[config.mk]
export PLATFORM = ihp-sg13g2
export DESIGN_NAME = decode_stage_flat
export DESIGN_NICKNAME = d
export VERILOG_FILES = /design/src/rtl/decode_stage_if.sv /design/src/rtl/decode_stage.sv /design/src/flat_wrapper.sv
export SDC_FILE = /design/constraint.sdc
export NUM_CORES = 1
export LEC_CHECK = 0
export ABC_AREA = 1
export BUFFER_PORTS_ARGS = -buffer_cell sg13g2_buf_2
export CAP_MARGIN = 20
export CELL_PAD_IN_SITES_DETAIL_PLACEMENT = 2
export CELL_PAD_IN_SITES_GLOBAL_PLACEMENT = 2
export CORE_MARGIN = 20
export CORE_UTILIZATION = 32
export CTS_CLUSTER_DIAMETER = 60
export CTS_CLUSTER_SIZE = 4
export DETAILED_ROUTE_END_ITERATION = 10
export GPL_TIMING_DRIVEN = 0
export PLACE_DENSITY = 0.83
export SLEW_MARGIN = 5
export SYNTH_ARGS = -nofsm -noshare
export SYNTH_HDL_FRONTEND = slang
export SYNTH_SLANG_ARGS = --single-unit
[constraint.sdc]
create_clock -name clk -period 1.5 [get_ports clk]
set_input_delay 0.225 -clock clk [delete_from_list [all_inputs] [get_ports clk]]
set_output_delay 0.225 -clock clk [all_outputs]
set_load 0.03 [all_outputs]
[src/rtl/decode_stage_if.sv]
// Fetch-to-decode handshake plus the registered micro-op bundle handed on to execute.
interface decode_stage_if;
  logic        stall;
  logic        flush;
  logic        in_valid;
  logic [31:0] in_pc;
  logic [31:0] in_instr;
  logic        fetch_stall;
  logic        out_valid;
  logic [31:0] out_pc;
  logic [3:0]  out_cond;
  logic [2:0]  out_class;
  logic [3:0]  out_opcode;
  logic        out_set_flags;
  logic [3:0]  out_rn;
  logic [3:0]  out_rd;
  logic [3:0]  out_rm;
  logic [3:0]  out_rs;
  logic [31:0] out_imm;
  logic        out_imm_valid;
  logic        out_link;
  logic        out_load;
  logic [3:0]  out_xfer_reg;
  logic [5:0]  out_xfer_offset;
  logic        out_multi_first;
  logic        out_multi_last;
  logic        out_undefined;

  modport slave (
    input  stall, flush, in_valid, in_pc, in_instr,
    output fetch_stall, out_valid, out_pc, out_cond, out_class, out_opcode,
           out_set_flags, out_rn, out_rd, out_rm, out_rs, out_imm, out_imm_valid,
           out_link, out_load, out_xfer_reg, out_xfer_offset, out_multi_first,
           out_multi_last, out_undefined
  );

  modport master (
    output stall, flush, in_valid, in_pc, in_instr,
    input  fetch_stall, out_valid, out_pc, out_cond, out_class, out_opcode,
           out_set_flags, out_rn, out_rd, out_rm, out_rs, out_imm, out_imm_valid,
           out_link, out_load, out_xfer_reg, out_xfer_offset, out_multi_first,
           out_multi_last, out_undefined
  );
endinterface

[src/rtl/decode_stage.sv]
// ARM7 decode stage: classifies one instruction per cycle into a registered bundle and
// expands LDM/STM register lists into one micro-op per listed register.
module decode_stage (
  input  logic          clk,
  input  logic          rst_n,
  decode_stage_if.slave bus
);

  typedef enum logic {IDLE, MULTI} state_e;

  typedef enum logic [2:0] {
    CLS_DP     = 3'd0,
    CLS_MUL    = 3'd1,
    CLS_SDT    = 3'd2,
    CLS_BDT    = 3'd3,
    CLS_BRANCH = 3'd4,
    CLS_SWI    = 3'd5,
    CLS_UNDEF  = 3'd6
  } class_e;

  state_e      state_q, state_d;
  logic [15:0] mask_q, mask_d;
  logic [3:0]  ord_q, ord_d;

  logic        valid_q, valid_d;
  logic [31:0] pc_q, pc_d;
  logic [3:0]  cond_q, cond_d;
  class_e      cls_q, cls_d;
  logic [3:0]  opcode_q, opcode_d;
  logic        sf_q, sf_d;
  logic [3:0]  rn_q, rn_d;
  logic [3:0]  rd_q, rd_d;
  logic [3:0]  rm_q, rm_d;
  logic [3:0]  rs_q, rs_d;
  logic [31:0] imm_q, imm_d;
  logic        immv_q, immv_d;
  logic        link_q, link_d;
  logic        load_q, load_d;
  logic [3:0]  xreg_q, xreg_d;
  logic [5:0]  xoff_q, xoff_d;
  logic        first_q, first_d;
  logic        last_q, last_d;
  logic        undef_q, undef_d;

  logic [31:0] instr;
  class_e      dec_cls;
  logic [31:0] dec_imm;
  logic        dec_immv;
  logic [31:0] imm8_w;
  logic [4:0]  rot_amt;
  logic [31:0] rot_imm;
  logic [15:0] dec_list;
  logic [15:0] dec_rest;
  logic [3:0]  dec_low;
  logic [15:0] seq_rest;
  logic [3:0]  seq_low;

  function automatic logic [3:0] lowest_set(input logic [15:0] v);
    logic [3:0] r;
    r = '0;
    for (int unsigned i = 16; i > 0; i--) begin
      if (v[i-1]) r = 4'(i - 1);
    end
    return r;
  endfunction

  assign instr = bus.in_instr;

  always_comb begin
    dec_cls = CLS_UNDEF;
    unique case (instr[27:25])
      3'b000:  dec_cls = (instr[7:4] == 4'b1001 && instr[24:22] == 3'b000) ? CLS_MUL : CLS_DP;
      3'b001:  dec_cls = CLS_DP;
      3'b010:  dec_cls = CLS_SDT;
      3'b011:  dec_cls = instr[4] ? CLS_UNDEF : CLS_SDT;
      3'b100:  dec_cls = CLS_BDT;
      3'b101:  dec_cls = CLS_BRANCH;
      default: dec_cls = (instr[27:24] == 4'hF) ? CLS_SWI : CLS_UNDEF;
    endcase
  end

  // Rotate-right built from two shifts; a zero rotate makes the left shift vanish.
  assign imm8_w  = {24'b0, instr[7:0]};
  assign rot_amt = {instr[11:8], 1'b0};
  assign rot_imm = (imm8_w >> rot_amt) | (imm8_w << (6'd32 - {1'b0, rot_amt}));

  always_comb begin
    dec_imm  = '0;
    dec_immv = 1'b0;
    if (dec_cls == CLS_DP && instr[25]) begin
      dec_imm  = rot_imm;
      dec_immv = 1'b1;
    end else if (dec_cls == CLS_SDT && !instr[25]) begin
      dec_imm  = {20'b0, instr[11:0]};
      dec_immv = 1'b1;
    end else if (dec_cls == CLS_BRANCH) begin
      dec_imm  = {{6{instr[23]}}, instr[23:0], 2'b00};
      dec_immv = 1'b1;
    end
  end

  assign dec_list = instr[15:0];
  assign dec_low  = lowest_set(dec_list);
  assign dec_rest = dec_list & (dec_list - 16'd1);
  assign seq_low  = lowest_set(mask_q);
  assign seq_rest = mask_q & (mask_q - 16'd1);

  always_comb begin
    state_d  = state_q;
    mask_d   = mask_q;
    ord_d    = ord_q;
    valid_d  = valid_q;
    pc_d     = pc_q;
    cond_d   = cond_q;
    cls_d    = cls_q;
    opcode_d = opcode_q;
    sf_d     = sf_q;
    rn_d     = rn_q;
    rd_d     = rd_q;
    rm_d     = rm_q;
    rs_d     = rs_q;
    imm_d    = imm_q;
    immv_d   = immv_q;
    link_d   = link_q;
    load_d   = load_q;
    xreg_d   = xreg_q;
    xoff_d   = xoff_q;
    first_d  = first_q;
    last_d   = last_q;
    undef_d  = undef_q;

    if (bus.flush) begin
      valid_d = 1'b0;
      state_d = IDLE;
      mask_d  = '0;
      ord_d   = '0;
    end else if (!bus.stall) begin
      unique case (state_q)
        IDLE: begin
          if (bus.in_valid) begin
            valid_d  = 1'b1;
            pc_d     = bus.in_pc;
            cond_d   = instr[31:28];
            cls_d    = dec_cls;
            opcode_d = instr[24:21];
            sf_d     = instr[20];
            rn_d     = instr[19:16];
            rd_d     = instr[15:12];
            rm_d     = instr[3:0];
            rs_d     = instr[11:8];
            imm_d    = dec_imm;
            immv_d   = dec_immv;
            link_d   = (dec_cls == CLS_BRANCH) && instr[24];
            load_d   = (dec_cls == CLS_SDT || dec_cls == CLS_BDT) && instr[20];
            xreg_d   = '0;
            xoff_d   = '0;
            first_d  = 1'b1;
            last_d   = 1'b1;
            undef_d  = (dec_cls == CLS_UNDEF);
            if (dec_cls == CLS_BDT) begin
              if (dec_list == '0) begin
                undef_d = 1'b1;
              end else begin
                xreg_d = dec_low;
                if (dec_rest != '0) begin
                  last_d  = 1'b0;
                  mask_d  = dec_rest;
                  ord_d   = 4'd1;
                  state_d = MULTI;
                end
              end
            end
          end else begin
            valid_d = 1'b0;
          end
        end
        MULTI: begin
          valid_d = 1'b1;
          xreg_d  = seq_low;
          xoff_d  = {ord_q, 2'b00};
          first_d = 1'b0;
          mask_d  = seq_rest;
          ord_d   = ord_q + 4'd1;
          last_d  = 1'b0;
          if (seq_rest == '0) begin
            last_d  = 1'b1;
            ord_d   = '0;
            state_d = IDLE;
          end
        end
      endcase
    end
  end

  always_ff @(posedge clk or negedge rst_n) begin
    if (!rst_n) begin
      state_q  <= IDLE;
      mask_q   <= '0;
      ord_q    <= '0;
      valid_q  <= 1'b0;
      pc_q     <= '0;
      cond_q   <= '0;
      cls_q    <= CLS_DP;
      opcode_q <= '0;
      sf_q     <= 1'b0;
      rn_q     <= '0;
      rd_q     <= '0;
      rm_q     <= '0;
      rs_q     <= '0;
      imm_q    <= '0;
      immv_q   <= 1'b0;
      link_q   <= 1'b0;
      load_q   <= 1'b0;
      xreg_q   <= '0;
      xoff_q   <= '0;
      first_q  <= 1'b0;
      last_q   <= 1'b0;
      undef_q  <= 1'b0;
    end else begin
      state_q  <= state_d;
      mask_q   <= mask_d;
      ord_q    <= ord_d;
      valid_q  <= valid_d;
      pc_q     <= pc_d;
      cond_q   <= cond_d;
      cls_q    <= cls_d;
      opcode_q <= opcode_d;
      sf_q     <= sf_d;
      rn_q     <= rn_d;
      rd_q     <= rd_d;
      rm_q     <= rm_d;
      rs_q     <= rs_d;
      imm_q    <= imm_d;
      immv_q   <= immv_d;
      link_q   <= link_d;
      load_q   <= load_d;
      xreg_q   <= xreg_d;
      xoff_q   <= xoff_d;
      first_q  <= first_d;
      last_q   <= last_d;
      undef_q  <= undef_d;
    end
  end

  assign bus.fetch_stall     = bus.stall | (state_q == MULTI);
  assign bus.out_valid       = valid_q;
  assign bus.out_pc          = pc_q;
  assign bus.out_cond        = cond_q;
  assign bus.out_class       = cls_q;
  assign bus.out_opcode      = opcode_q;
  assign bus.out_set_flags   = sf_q;
  assign bus.out_rn          = rn_q;
  assign bus.out_rd          = rd_q;
  assign bus.out_rm          = rm_q;
  assign bus.out_rs          = rs_q;
  assign bus.out_imm         = imm_q;
  assign bus.out_imm_valid   = immv_q;
  assign bus.out_link        = link_q;
  assign bus.out_load        = load_q;
  assign bus.out_xfer_reg    = xreg_q;
  assign bus.out_xfer_offset = xoff_q;
  assign bus.out_multi_first = first_q;
  assign bus.out_multi_last  = last_q;
  assign bus.out_undefined   = undef_q;

endmodule

[src/flat_wrapper.sv]
// flat-port wrapper written by rule: the top's interface ports become plain ports
module decode_stage_flat 
  (clk, rst_n, bus_stall, bus_flush, bus_in_valid, bus_in_pc, bus_in_instr, bus_fetch_stall, bus_out_valid, bus_out_pc, bus_out_cond, bus_out_class, bus_out_opcode, bus_out_set_flags, bus_out_rn, bus_out_rd, bus_out_rm, bus_out_rs, bus_out_imm, bus_out_imm_valid, bus_out_link, bus_out_load, bus_out_xfer_reg, bus_out_xfer_offset, bus_out_multi_first, bus_out_multi_last, bus_out_undefined);
  decode_stage_if bus_i ();
  input  logic clk;
  input  logic rst_n;
  input wire logic [$bits(bus_i.stall)-1:0] bus_stall;
  input wire logic [$bits(bus_i.flush)-1:0] bus_flush;
  input wire logic [$bits(bus_i.in_valid)-1:0] bus_in_valid;
  input wire logic [$bits(bus_i.in_pc)-1:0] bus_in_pc;
  input wire logic [$bits(bus_i.in_instr)-1:0] bus_in_instr;
  output wire logic [$bits(bus_i.fetch_stall)-1:0] bus_fetch_stall;
  output wire logic [$bits(bus_i.out_valid)-1:0] bus_out_valid;
  output wire logic [$bits(bus_i.out_pc)-1:0] bus_out_pc;
  output wire logic [$bits(bus_i.out_cond)-1:0] bus_out_cond;
  output wire logic [$bits(bus_i.out_class)-1:0] bus_out_class;
  output wire logic [$bits(bus_i.out_opcode)-1:0] bus_out_opcode;
  output wire logic [$bits(bus_i.out_set_flags)-1:0] bus_out_set_flags;
  output wire logic [$bits(bus_i.out_rn)-1:0] bus_out_rn;
  output wire logic [$bits(bus_i.out_rd)-1:0] bus_out_rd;
  output wire logic [$bits(bus_i.out_rm)-1:0] bus_out_rm;
  output wire logic [$bits(bus_i.out_rs)-1:0] bus_out_rs;
  output wire logic [$bits(bus_i.out_imm)-1:0] bus_out_imm;
  output wire logic [$bits(bus_i.out_imm_valid)-1:0] bus_out_imm_valid;
  output wire logic [$bits(bus_i.out_link)-1:0] bus_out_link;
  output wire logic [$bits(bus_i.out_load)-1:0] bus_out_load;
  output wire logic [$bits(bus_i.out_xfer_reg)-1:0] bus_out_xfer_reg;
  output wire logic [$bits(bus_i.out_xfer_offset)-1:0] bus_out_xfer_offset;
  output wire logic [$bits(bus_i.out_multi_first)-1:0] bus_out_multi_first;
  output wire logic [$bits(bus_i.out_multi_last)-1:0] bus_out_multi_last;
  output wire logic [$bits(bus_i.out_undefined)-1:0] bus_out_undefined;
  assign bus_i.stall = bus_stall;
  assign bus_i.flush = bus_flush;
  assign bus_i.in_valid = bus_in_valid;
  assign bus_i.in_pc = bus_in_pc;
  assign bus_i.in_instr = bus_in_instr;
  assign bus_fetch_stall = bus_i.fetch_stall;
  assign bus_out_valid = bus_i.out_valid;
  assign bus_out_pc = bus_i.out_pc;
  assign bus_out_cond = bus_i.out_cond;
  assign bus_out_class = bus_i.out_class;
  assign bus_out_opcode = bus_i.out_opcode;
  assign bus_out_set_flags = bus_i.out_set_flags;
  assign bus_out_rn = bus_i.out_rn;
  assign bus_out_rd = bus_i.out_rd;
  assign bus_out_rm = bus_i.out_rm;
  assign bus_out_rs = bus_i.out_rs;
  assign bus_out_imm = bus_i.out_imm;
  assign bus_out_imm_valid = bus_i.out_imm_valid;
  assign bus_out_link = bus_i.out_link;
  assign bus_out_load = bus_i.out_load;
  assign bus_out_xfer_reg = bus_i.out_xfer_reg;
  assign bus_out_xfer_offset = bus_i.out_xfer_offset;
  assign bus_out_multi_first = bus_i.out_multi_first;
  assign bus_out_multi_last = bus_i.out_multi_last;
  assign bus_out_undefined = bus_i.out_undefined;
  decode_stage u_core (.clk(clk), .rst_n(rst_n), .bus(bus_i));
endmodule
==> results of run 1 <==
==> path summary, 6_finish.rpt <==
path | from | to | slack, ns | cells past startpoint
worst max-delay path | bus_in_instr[10] | u_core.ord_q[1] | -0.20 | 19
worst min-delay path | bus_in_pc[30] | u_core.bus.out_pc[30] | 0.05 | 2
worst max register to register | u_core.mask_q[2] | u_core.state_q | -0.14 | 14
worst min register to register | u_core.bus.out_imm[23] | u_core.bus.out_imm[23] | 0.29 | 2
max in group asynchronous | rst_n | u_core.bus.out_imm[21] | 0.46 | 5
min in group asynchronous | rst_n | u_core.mask_q[9] | 0.32 | 2
==> through the flow <==
| stage | TNS (ns) | power, mW | util, % | area (µm²) | hold slack (ns) |
|---|---|---|---|---|---|
| final | -2.95 | 12.4 | 45.4 | 17200 | 0.0466 |
| after global routing | -4.97 | 12.8 | 45.4 | 17200 | 0.00204 |
| after CTS | -0.0174 | 12.3 | 43.5 | 16500 | 0.00732 |
| after detailed placement | -68.41 | 7.66 | 38.0 | 14400 | 0.281 |
| after global placement | -108.31 | 7.58 | 37.0 | 14000 | 0.278 |
| after floorplan | -0.00221 | 6.75 | - | 12500 | 0.291 |
==> worst max-delay path, delay by kind of cell <==
family                 cells  cell delay (ns)
AND/OR/NAND/NOR            9             0.83
AO/OA/AOI/OAI              1             0.06
buffers and inverters      9             0.82
==> per-layer routing <==
metal	track usage, %	vias to the layer above
Metal5	0	-
Metal4	0.376	0
Metal3	15.2	140
Metal2	23.4	3426
Metal1	-	3426
==> repair_timing <==
action,CTS,global route
hold buffers,0,3
endpoints found under the hold margin,0,3
pin swaps,15,22
resized for setup,62,66
setup buffers,44,39
endpoints found under the setup margin,122,78
==> report_power, final <==
group	switching, mW	internal, mW
clock network	1.36	3.16
registers	0.232	5.33
logic	1.43	0.906
==> kinds of logic after synthesis <==
| group | after synthesis |
|---|---|
| compound gates | 185 |
| xor+xnor | 1 |
| simple gates | 288 |
| flops | 127 |
| other cells | 1 |
| mux | 44 |
| buf+inv | 135 |
==> Yosys cell counts (2+ instances only) <==
library cell,instances,share of area (%)
inv_4,3,0.26
buf_16,4,1.5
nand2b_1,15,1.1
nor4_1,2,0.18
a221oi_1,8,0.94
nand4_1,7,0.62
nand3_1,36,2.6
nor2_1,72,4.2
nor3_1,12,0.88
nand2_2,13,1.1
buf_8,4,0.76
o21ai_1,76,5.6
nand2_1,110,6.4
buf_2,8,0.59
mux2_1,44,6.4
nor2b_1,5,0.37
nand3b_1,2,0.21
nor2_2,10,0.88
a22oi_1,41,3.6
buf_4,4,0.47
inv_1,86,3.8
a21o_1,20,2.1
a21oi_2,4,0.47
dfrbpq_1,127,50
a21oi_1,36,2.6
buf_1,25,1.5
==> layout make-up <==
class / instances / area share [%]
sequential: 127 / 36.3
multi-input combinational: 518 / 30.3
timing repair buffer: 300 / 16.7
clock buffer: 49 / 8.76
buffer: 45 / 4.38
inverter: 90 / 3.37
tie: 2 / 0.0846
clock inverter: 1 / 0.0317
==> out/summary.txt, run 1 <==
GRT Overall Usage - 9.51%
Die Wd - 237 µm
Max-Cap Viols - 0
Library cells used by synthesis - 33
Routed wl Metal3 - 18800 µm
Number of buffers added on ports - 168
Largest family of logic cells by synthesized area - simple AND/OR/NAND/NOR gates
Most common cell after layout, fill and taps aside - buf_2
Worst setup SP type - input port
Final Hold Fails - 0
Post-synthesis cell count - 781
Cell Count, Final, Fillers Out - 1132
Proportion of layout cells with a drive suffix above 1 - 31.1%
Drt wl/cell - 37.9 µm
Initial DRC Count - 414
Lkg Pwr - 1410 nW
Starting Density - 32.7%
Critical path's slowest cell - nor2_2
Longest Clk Path Bufs - 3
Crit-path most repeated cell - nor2_2
Core Box Area - 37800 µm²
Setup Crit Path Kind - input port to flip-flop
CTS sink cnt - 127
Remaining DRCs - 0
CTS buffer count - 49
Die Y - 237 µm
Metal4 Wirelength - 1290 µm
Fmax - 589 MHz
Worst Max-Slew Pin Slew - 0.336 ns
Crit Path Max Fanout - 8
# IOs - 179
Overflow after GRT - 0
Status - finished, violations left
Crit-path max cell delay - 0.17 ns
CP cell instances - buf_4 -> nor2_2 -> inv_1 -> nor2_2 -> nand2_2 -> buf_2 -> nor3_2 -> nor2_2 -> nor2_2 -> nand2_2 -> buf_1 -> nand2_2 -> nand2b_2 -> buf_8 -> buf_16 -> buf_16 -> buf_16 -> buf_2 -> a21oi_2
Period utilization - 113%
Largest net degree at the start of global routing - 17
Critical Path End Type - flip-flop
# diodes - 0
Warning count from the yosys run - 1
Total wire length - 42900 µm
Clock root cell - buf_8
Dominant synthesized flop cell - dfrbpq_1
Compound-Gate Fraction of Synth Area - 15.2%
#FFs+latches synth - 127
Most frequent cells in the layout - 186 x buf_2, 121 x dfrbpq_1, 118 x buf_1
Antenna violations before repair - 0
Tapcell count - 0
Post-DRT Antenna Nets - 0
Post-DP HPWL - 30600 µm
Footprint of the multi-input gates - 5210 µm²
DRT Metal2 WL - 22800 µm
Pins over their fanout limit - 1
Register Area - 6230 µm²
Number of global-route vias before repair - 7323
Worst-path clk slew - 0.03 ns
GP Congestion - 0.499
Vias per cell - 6.18
Clk_skew - 0.0154 ns
Synthesized area per cell - 15.9 µm²
Mapped Area - 12400 µm²
Post-synthesis mux area share - 6.44%
Final setup viols - 22
Worst endpoint required time - 1.75 ns
Hold Path Class - input port to flip-flop
Max Used Layer - Metal4
Pins Over Slew Limit - 0
CTS tree - built
Sequential area share after synthesis - 50.2%
Row cnt - 51
Slew HR - 86.6%
DIE AREA - 56100 µm²
Simple-gate share of the synthesized area - 19.1%
WP data arrival - 1.94 ns
DR vias - 6992
NumNets Final - 1202
Maximum VDD drop - 11.0 mV
H-tree levels - 5
Pre-CTS setup slack - -0.984 ns
Final WS setup - -0.198 ns
Power per Cell Area - 724 nW/µm²
First-pass GRT wire length - 58800 µm
Fillers - 2448
1st-pass router iterations - 5
Area Overhead vs Synth - 38.5%
Unrepaired setup endpoints after global routing - yes
Dpl cells - 1002
Xor/xnor share of the synthesized area - 0.117%
Period minus WS final - 1.70 ns
Worst-Skew Late Latency - 0.38 ns
Violated checks - fanout limit, setup timing
(Power assumes the default switching activity.)
==> run 2, diff against run 1 <==
Settings changed: CORE_UTILIZATION 32 to 38, PLACE_DENSITY 0.83 to 0.92.
Clock period 1.5 ns to 2 ns, I/O delays scaled along.
==> run 2 against run 1 <==
The flow finishes with violations (fanout limit); combinational power down 31%; sequential power down 25%; sequential share of layout area up 2.8 points; wire length down 0.60%; die area down 13%; flip-flop and latch count unchanged; global-route usage up 2.2 points; highest routed layer unchanged.
==> out/summary.txt, run 2 (synthesis gave the netlist of run 1 again) <==
Status - finished, violations left
Violated checks - fanout limit
Critical Path End Type - flip-flop
Worst endpoint required time - 2.26 ns
Antenna violations before repair - 0
Core Box Area - 32000 µm²
Post-DP HPWL - 30700 µm
CTS buffer count - 49
Number of global-route vias before repair - 7429
# diodes - 0
Vias per cell - 6.48
First-pass GRT wire length - 62100 µm
Final Hold Fails - 0
Total wire length - 42600 µm
# IOs - 179
Tapcell count - 0
Most frequent cells in the layout - 188 x buf_2, 127 x dfrbpq_1, 108 x nand2_1
Final setup viols - 0
Cts hold-fix bufs - 0
Hold Path Class - input port to flip-flop
Worst-path clk slew - 0.03 ns
Initial DRC Count - 374
Die Y - 221 µm
Area Overhead vs Synth - 28.3%
Period minus WS final - 1.85 ns
Row cnt - 47
DR vias - 6856
Die Wd - 221 µm
H-tree levels - 5
Cell Count, Final, Fillers Out - 1058
Fillers - 1992
Proportion of layout cells with a drive suffix above 1 - 27.4%
Worst setup SP type - flip-flop
Post-Layout Inst Area - 15900 µm²
Metal4 Wirelength - 1510 µm
Lkg Pwr - 1110 nW
1st-pass router iterations - 4
CTS tree - built
Post-DRT Antenna Nets - 0
Max-Cap Viols - 0
Register Area - 6220 µm²
Hold WS - 0.111 ns
Number of buffers added on ports - 168
Pins over their fanout limit - 1
Max Used Layer - Metal4
Overflow after GRT - 0
WP data arrival - 2.11 ns
Fmax - 540 MHz
Pins Over Slew Limit - 0
Maximum VDD drop - 10.3 mV
Final WS setup - 0.150 ns
Remaining DRCs - 0
Final core utilization - 49.7%
Longest Clk Path Bufs - 3
GP Congestion - 0.556
CTS sink cnt - 127
Slew HR - 81.6%
DIE AREA - 48700 µm²
Dpl cells - 1001
Crit Path Max Fanout - 8
Most common cell after layout, fill and taps aside - buf_2
Footprint of the multi-input gates - 5080 µm²
Power per Cell Area - 578 nW/µm²
Overall power - 9.20 mW
Starting Density - 38.8%
Largest net degree at the start of global routing - 17
Worst-Skew Late Latency - 0.38 ns
Unrepaired setup endpoints after global routing - no
Clock root cell - buf_8
DRT Metal2 WL - 22200 µm
Period utilization - 92.5%
NumNets Final - 1128
GRT Overall Usage - 11.7%
Setup Crit Path Kind - flip-flop to flip-flop
Setup TNS - 0 ns
Post-placement cell area - 14300 µm²
Drt wl/cell - 40.3 µm
Clk_skew - 0.0115 ns
Pre-CTS setup slack - -0.595 ns
Routed wl Metal3 - 18900 µm
Worst Max-Slew Pin Slew - 0.461 ns
-- run 2: layout make-up --
cell class | instances | area share [%]
flip-flops and latches | 127 | 39.1
multi-input cells | 518 | 32.0
repair buffers | 226 | 12.4
clock buffers | 49 | 9.46
plain buffers | 45 | 3.70
inverters | 90 | 3.23
tie cells | 2 | 0.0913
clock inverters | 1 | 0.0342
-- run 2: final timing paths --
kind                                              from                endpoint  slack [ns]  cells after the start
worst max-delay path                    u_core.state_q   u_core.bus.out_pc[25]        0.15                     11
worst min-delay path                     bus_in_pc[10]   u_core.bus.out_pc[10]        0.11                      2
worst max register to register          u_core.state_q   u_core.bus.out_pc[25]        0.15                     11
worst min register to register  u_core.bus.out_imm[23]  u_core.bus.out_imm[23]        0.30                      2
max in group asynchronous                        rst_n   u_core.bus.out_pc[24]        0.75                      5
min in group asynchronous                        rst_n        u_core.mask_q[9]        0.36                      2
-- run 2: critical path, cell delays in order, from the launching register on --
cell and delay (ns):
dfrbpq_1 0.24, inv_1 0.13, nor2_2 0.09, o21ai_1 0.07
buf_2 0.14, nor2_1 0.08, buf_2 0.18, buf_2 0.13
buf_2 0.15, buf_2 0.14, buf_2 0.17, mux2_1 0.20
-- run 2: timing repair --
item,CTS,global route
setup endpoints to repair,72,43
pin swaps,3,2
gates resized for setup,11,9
setup buffers,3,4
-- run 2: power by group --
group,switching [mW],total [mW],internal (mW)
logic,1.04,1.61,0.571
clock network,1.04,3.41,2.37
registers,0.191,4.18,3.99
-- run 2: layer usage --
metal | GRT usage [%] | up-vias
Metal1 | - | 3287
Metal2 | 29.5 | 3396
Metal4 | 0.448 | 0
Metal5 | 0 | -
Metal3 | 18.0 | 173
==> run 3, diff against run 2 <==
Clock period 2 ns to 2.3 ns, I/O delays scaled along.
==> run 3 against run 2 <==
The flow still finishes with violations (fanout limit); non-clock buffer count is 4 lower; flip-flop and latch count stayed put; via count is 0.61% higher; sequential share of layout area is 0.18 points higher; critical path type is now input port to flip-flop; highest routed layer is now Metal5.
==> out/summary.txt, run 3 (synthesis gave the netlist of run 1 again) <==
Largest net degree at the start of global routing - 17
Proportion of layout cells with a drive suffix above 1 - 25.8%
# diodes - 0
Pins over their fanout limit - 1
Starting Density - 38.8%
Critical path's slowest cell - buf_1
Overflow after GRT - 0
First-pass GRT wire length - 62000 µm
Dpl cells - 1001
Row cnt - 47
CTS buffer count - 49
Die Wd - 221 µm
Worst path buffer plus inverter count - 7
Drt wl/cell - 40.3 µm
Crit-path max cell delay - 0.20 ns
Worst reg2reg endpoint - u_core.bus.out_undefined
Worst setup SP type - input port
Violated checks - fanout limit
Setup Crit Path Kind - input port to flip-flop
CTS sink cnt - 127
Overall power - 7.99 mW
Area Overhead vs Synth - 27.7%
Antenna violations before repair - 0
Slew HR - 82.3%
NumNets Final - 1124
Most common cell after layout, fill and taps aside - buf_2
DIE AREA - 48700 µm²
Family with the most delay on the worst path - buffers and inverters
CP cell instances - buf_2 -> inv_1 -> nand3_1 -> buf_2 -> nor2_2 -> nand2_2 -> o21ai_1 -> nand2_1 -> nor2_2 -> nand2_2 -> nand2_2 -> nand2b_2 -> buf_8 -> buf_2 -> buf_16 -> buf_1 -> nand2_2 -> o21ai_1
Worst hold endpoint - u_core.bus.out_pc[10]
Clk_skew - 0.0102 ns
Initial DRC Count - 335
Maximum VDD drop - 8.83 mV
DR vias - 6898
Vias per cell - 6.54
Fmax - 472 MHz
Final setup viols - 0
Reg2reg path depth - 13
Longest Clk Path Bufs - 3
Crit-path most repeated cell - nand2_2
Period utilization - 92.2%
Period minus WS final - 2.12 ns
Pins Over Slew Limit - 0
CTS tree - built
Tapcell count - 0
Post-DRT Antenna Nets - 0
Status - finished, violations left
Remaining DRCs - 0
Most frequent cells in the layout - 177 x buf_2, 127 x dfrbpq_1, 110 x nand2_1
Worst Max-Slew Pin Slew - 0.443 ns
Cell Count, Final, Fillers Out - 1054
# IOs - 179
1st-pass router iterations - 4
Die Y - 221 µm
Max-Cap Viols - 0
Power per Cell Area - 505 nW/µm²
Total wire length - 42500 µm
Clock root cell - buf_8
Lkg Pwr - 1110 nW
Unrepaired setup endpoints after global routing - no
WP data arrival - 2.37 ns
Core Box Area - 32000 µm²
Worst endpoint required time - 2.55 ns
Worst-Skew Late Latency - 0.38 ns
Number of buffers added on ports - 168
Post-DP HPWL - 30700 µm
Worst r2r src - u_core.state_q
Hold path depth - 2
FF-to-FF setup slack - 0.24 ns
Final Hold Fails - 0
Crit Path Max Fanout - 8
Hold Path Class - input port to flip-flop
GRT Overall Usage - 11.6%
Hold Path Origin - bus_in_pc[10]
GP Congestion - 0.556
H-tree levels - 5
Worst-path clk slew - 0.03 ns
Critical Path End Type - flip-flop
Number of global-route vias before repair - 7394
==> run 3: cell count changes in the layout (fill, tap and decap cells not counted), sizes merged <==
| cell | delta |
|---|---|
| buf | -4 |
==> run 3: layout make-up <==
cell class / instances / area [µm²]
sequential: 127 / 6220
fill: 2002 / 16100
timing repair buffer: 222 / 1920
multi-input combinational: 518 / 5070
clock buffer: 49 / 1500
buffer: 45 / 588
tie: 2 / 14.5
inverter: 90 / 508
clock inverter: 1 / 5.44
==> run 3: worst max path at each step <==
stage | cells past startpoint | from | slack, ns | end
final | 18 | bus_in_instr[2] | 0.18 | u_core.mask_q[12]
after detailed placement | 16 | bus_in_instr[8] | -0.34 | u_core.mask_q[14]
after global placement | 1 | rst_n | 0.06 | u_core.bus.out_imm[16]
after floorplan | 16 | bus_in_instr[0] | 0.65 | u_core.ord_q[1]
after CTS | 16 | bus_in_instr[5] | 0.04 | u_core.mask_q[14]
after global routing | 17 | bus_in_instr[3] | 0.04 | u_core.mask_q[13]
==> run 3: report_power, final <==
part           switching (mW)  internal [mW]  total (mW)
logic                   0.899          0.492        1.39
clock network           0.897           2.06        2.96
registers               0.167           3.47        3.64
==> run 3: per-layer routing <==
| layer | up-vias | global-route usage [%] | routed length (µm) |
|---|---|---|---|
| Metal1 | 3279 | - | - |
| Metal2 | 3431 | 29.4 | 22200 |
| Metal3 | 179 | 18.1 | 18800 |
| Metal4 | 9 | 0.448 | 1420 |
| Metal5 | - | 0 | 81 |
==> run 3: what timing repair did <==
action | 4_1_cts | 5_1_grt
setup buffers | 0 | 3
hold buffers | 0 | 0
setup endpoints to repair | 0 | 71
endpoints found under the hold margin | 0 | 0
resized for setup | 0 | 2
==> run 3: through the flow <==
stage / area [µm²] / util [%] / setup TNS, ns / setup WS [ns] / hold slack, ns
after CTS: 15800 / 49.4 / 0 / 0.0390 / 0.126
final: 15800 / 49.5 / 0 / 0.179 / 0.159
after global routing: 15800 / 49.5 / 0 / 0.0353 / 0.127
after global placement: 13900 / 43.5 / 0 / 0.0555 / 0.278
after floorplan: 12400 / - / 0 / 0.652 / 0.291
after detailed placement: 14300 / 44.7 / -5.12 / -0.340 / 0.282
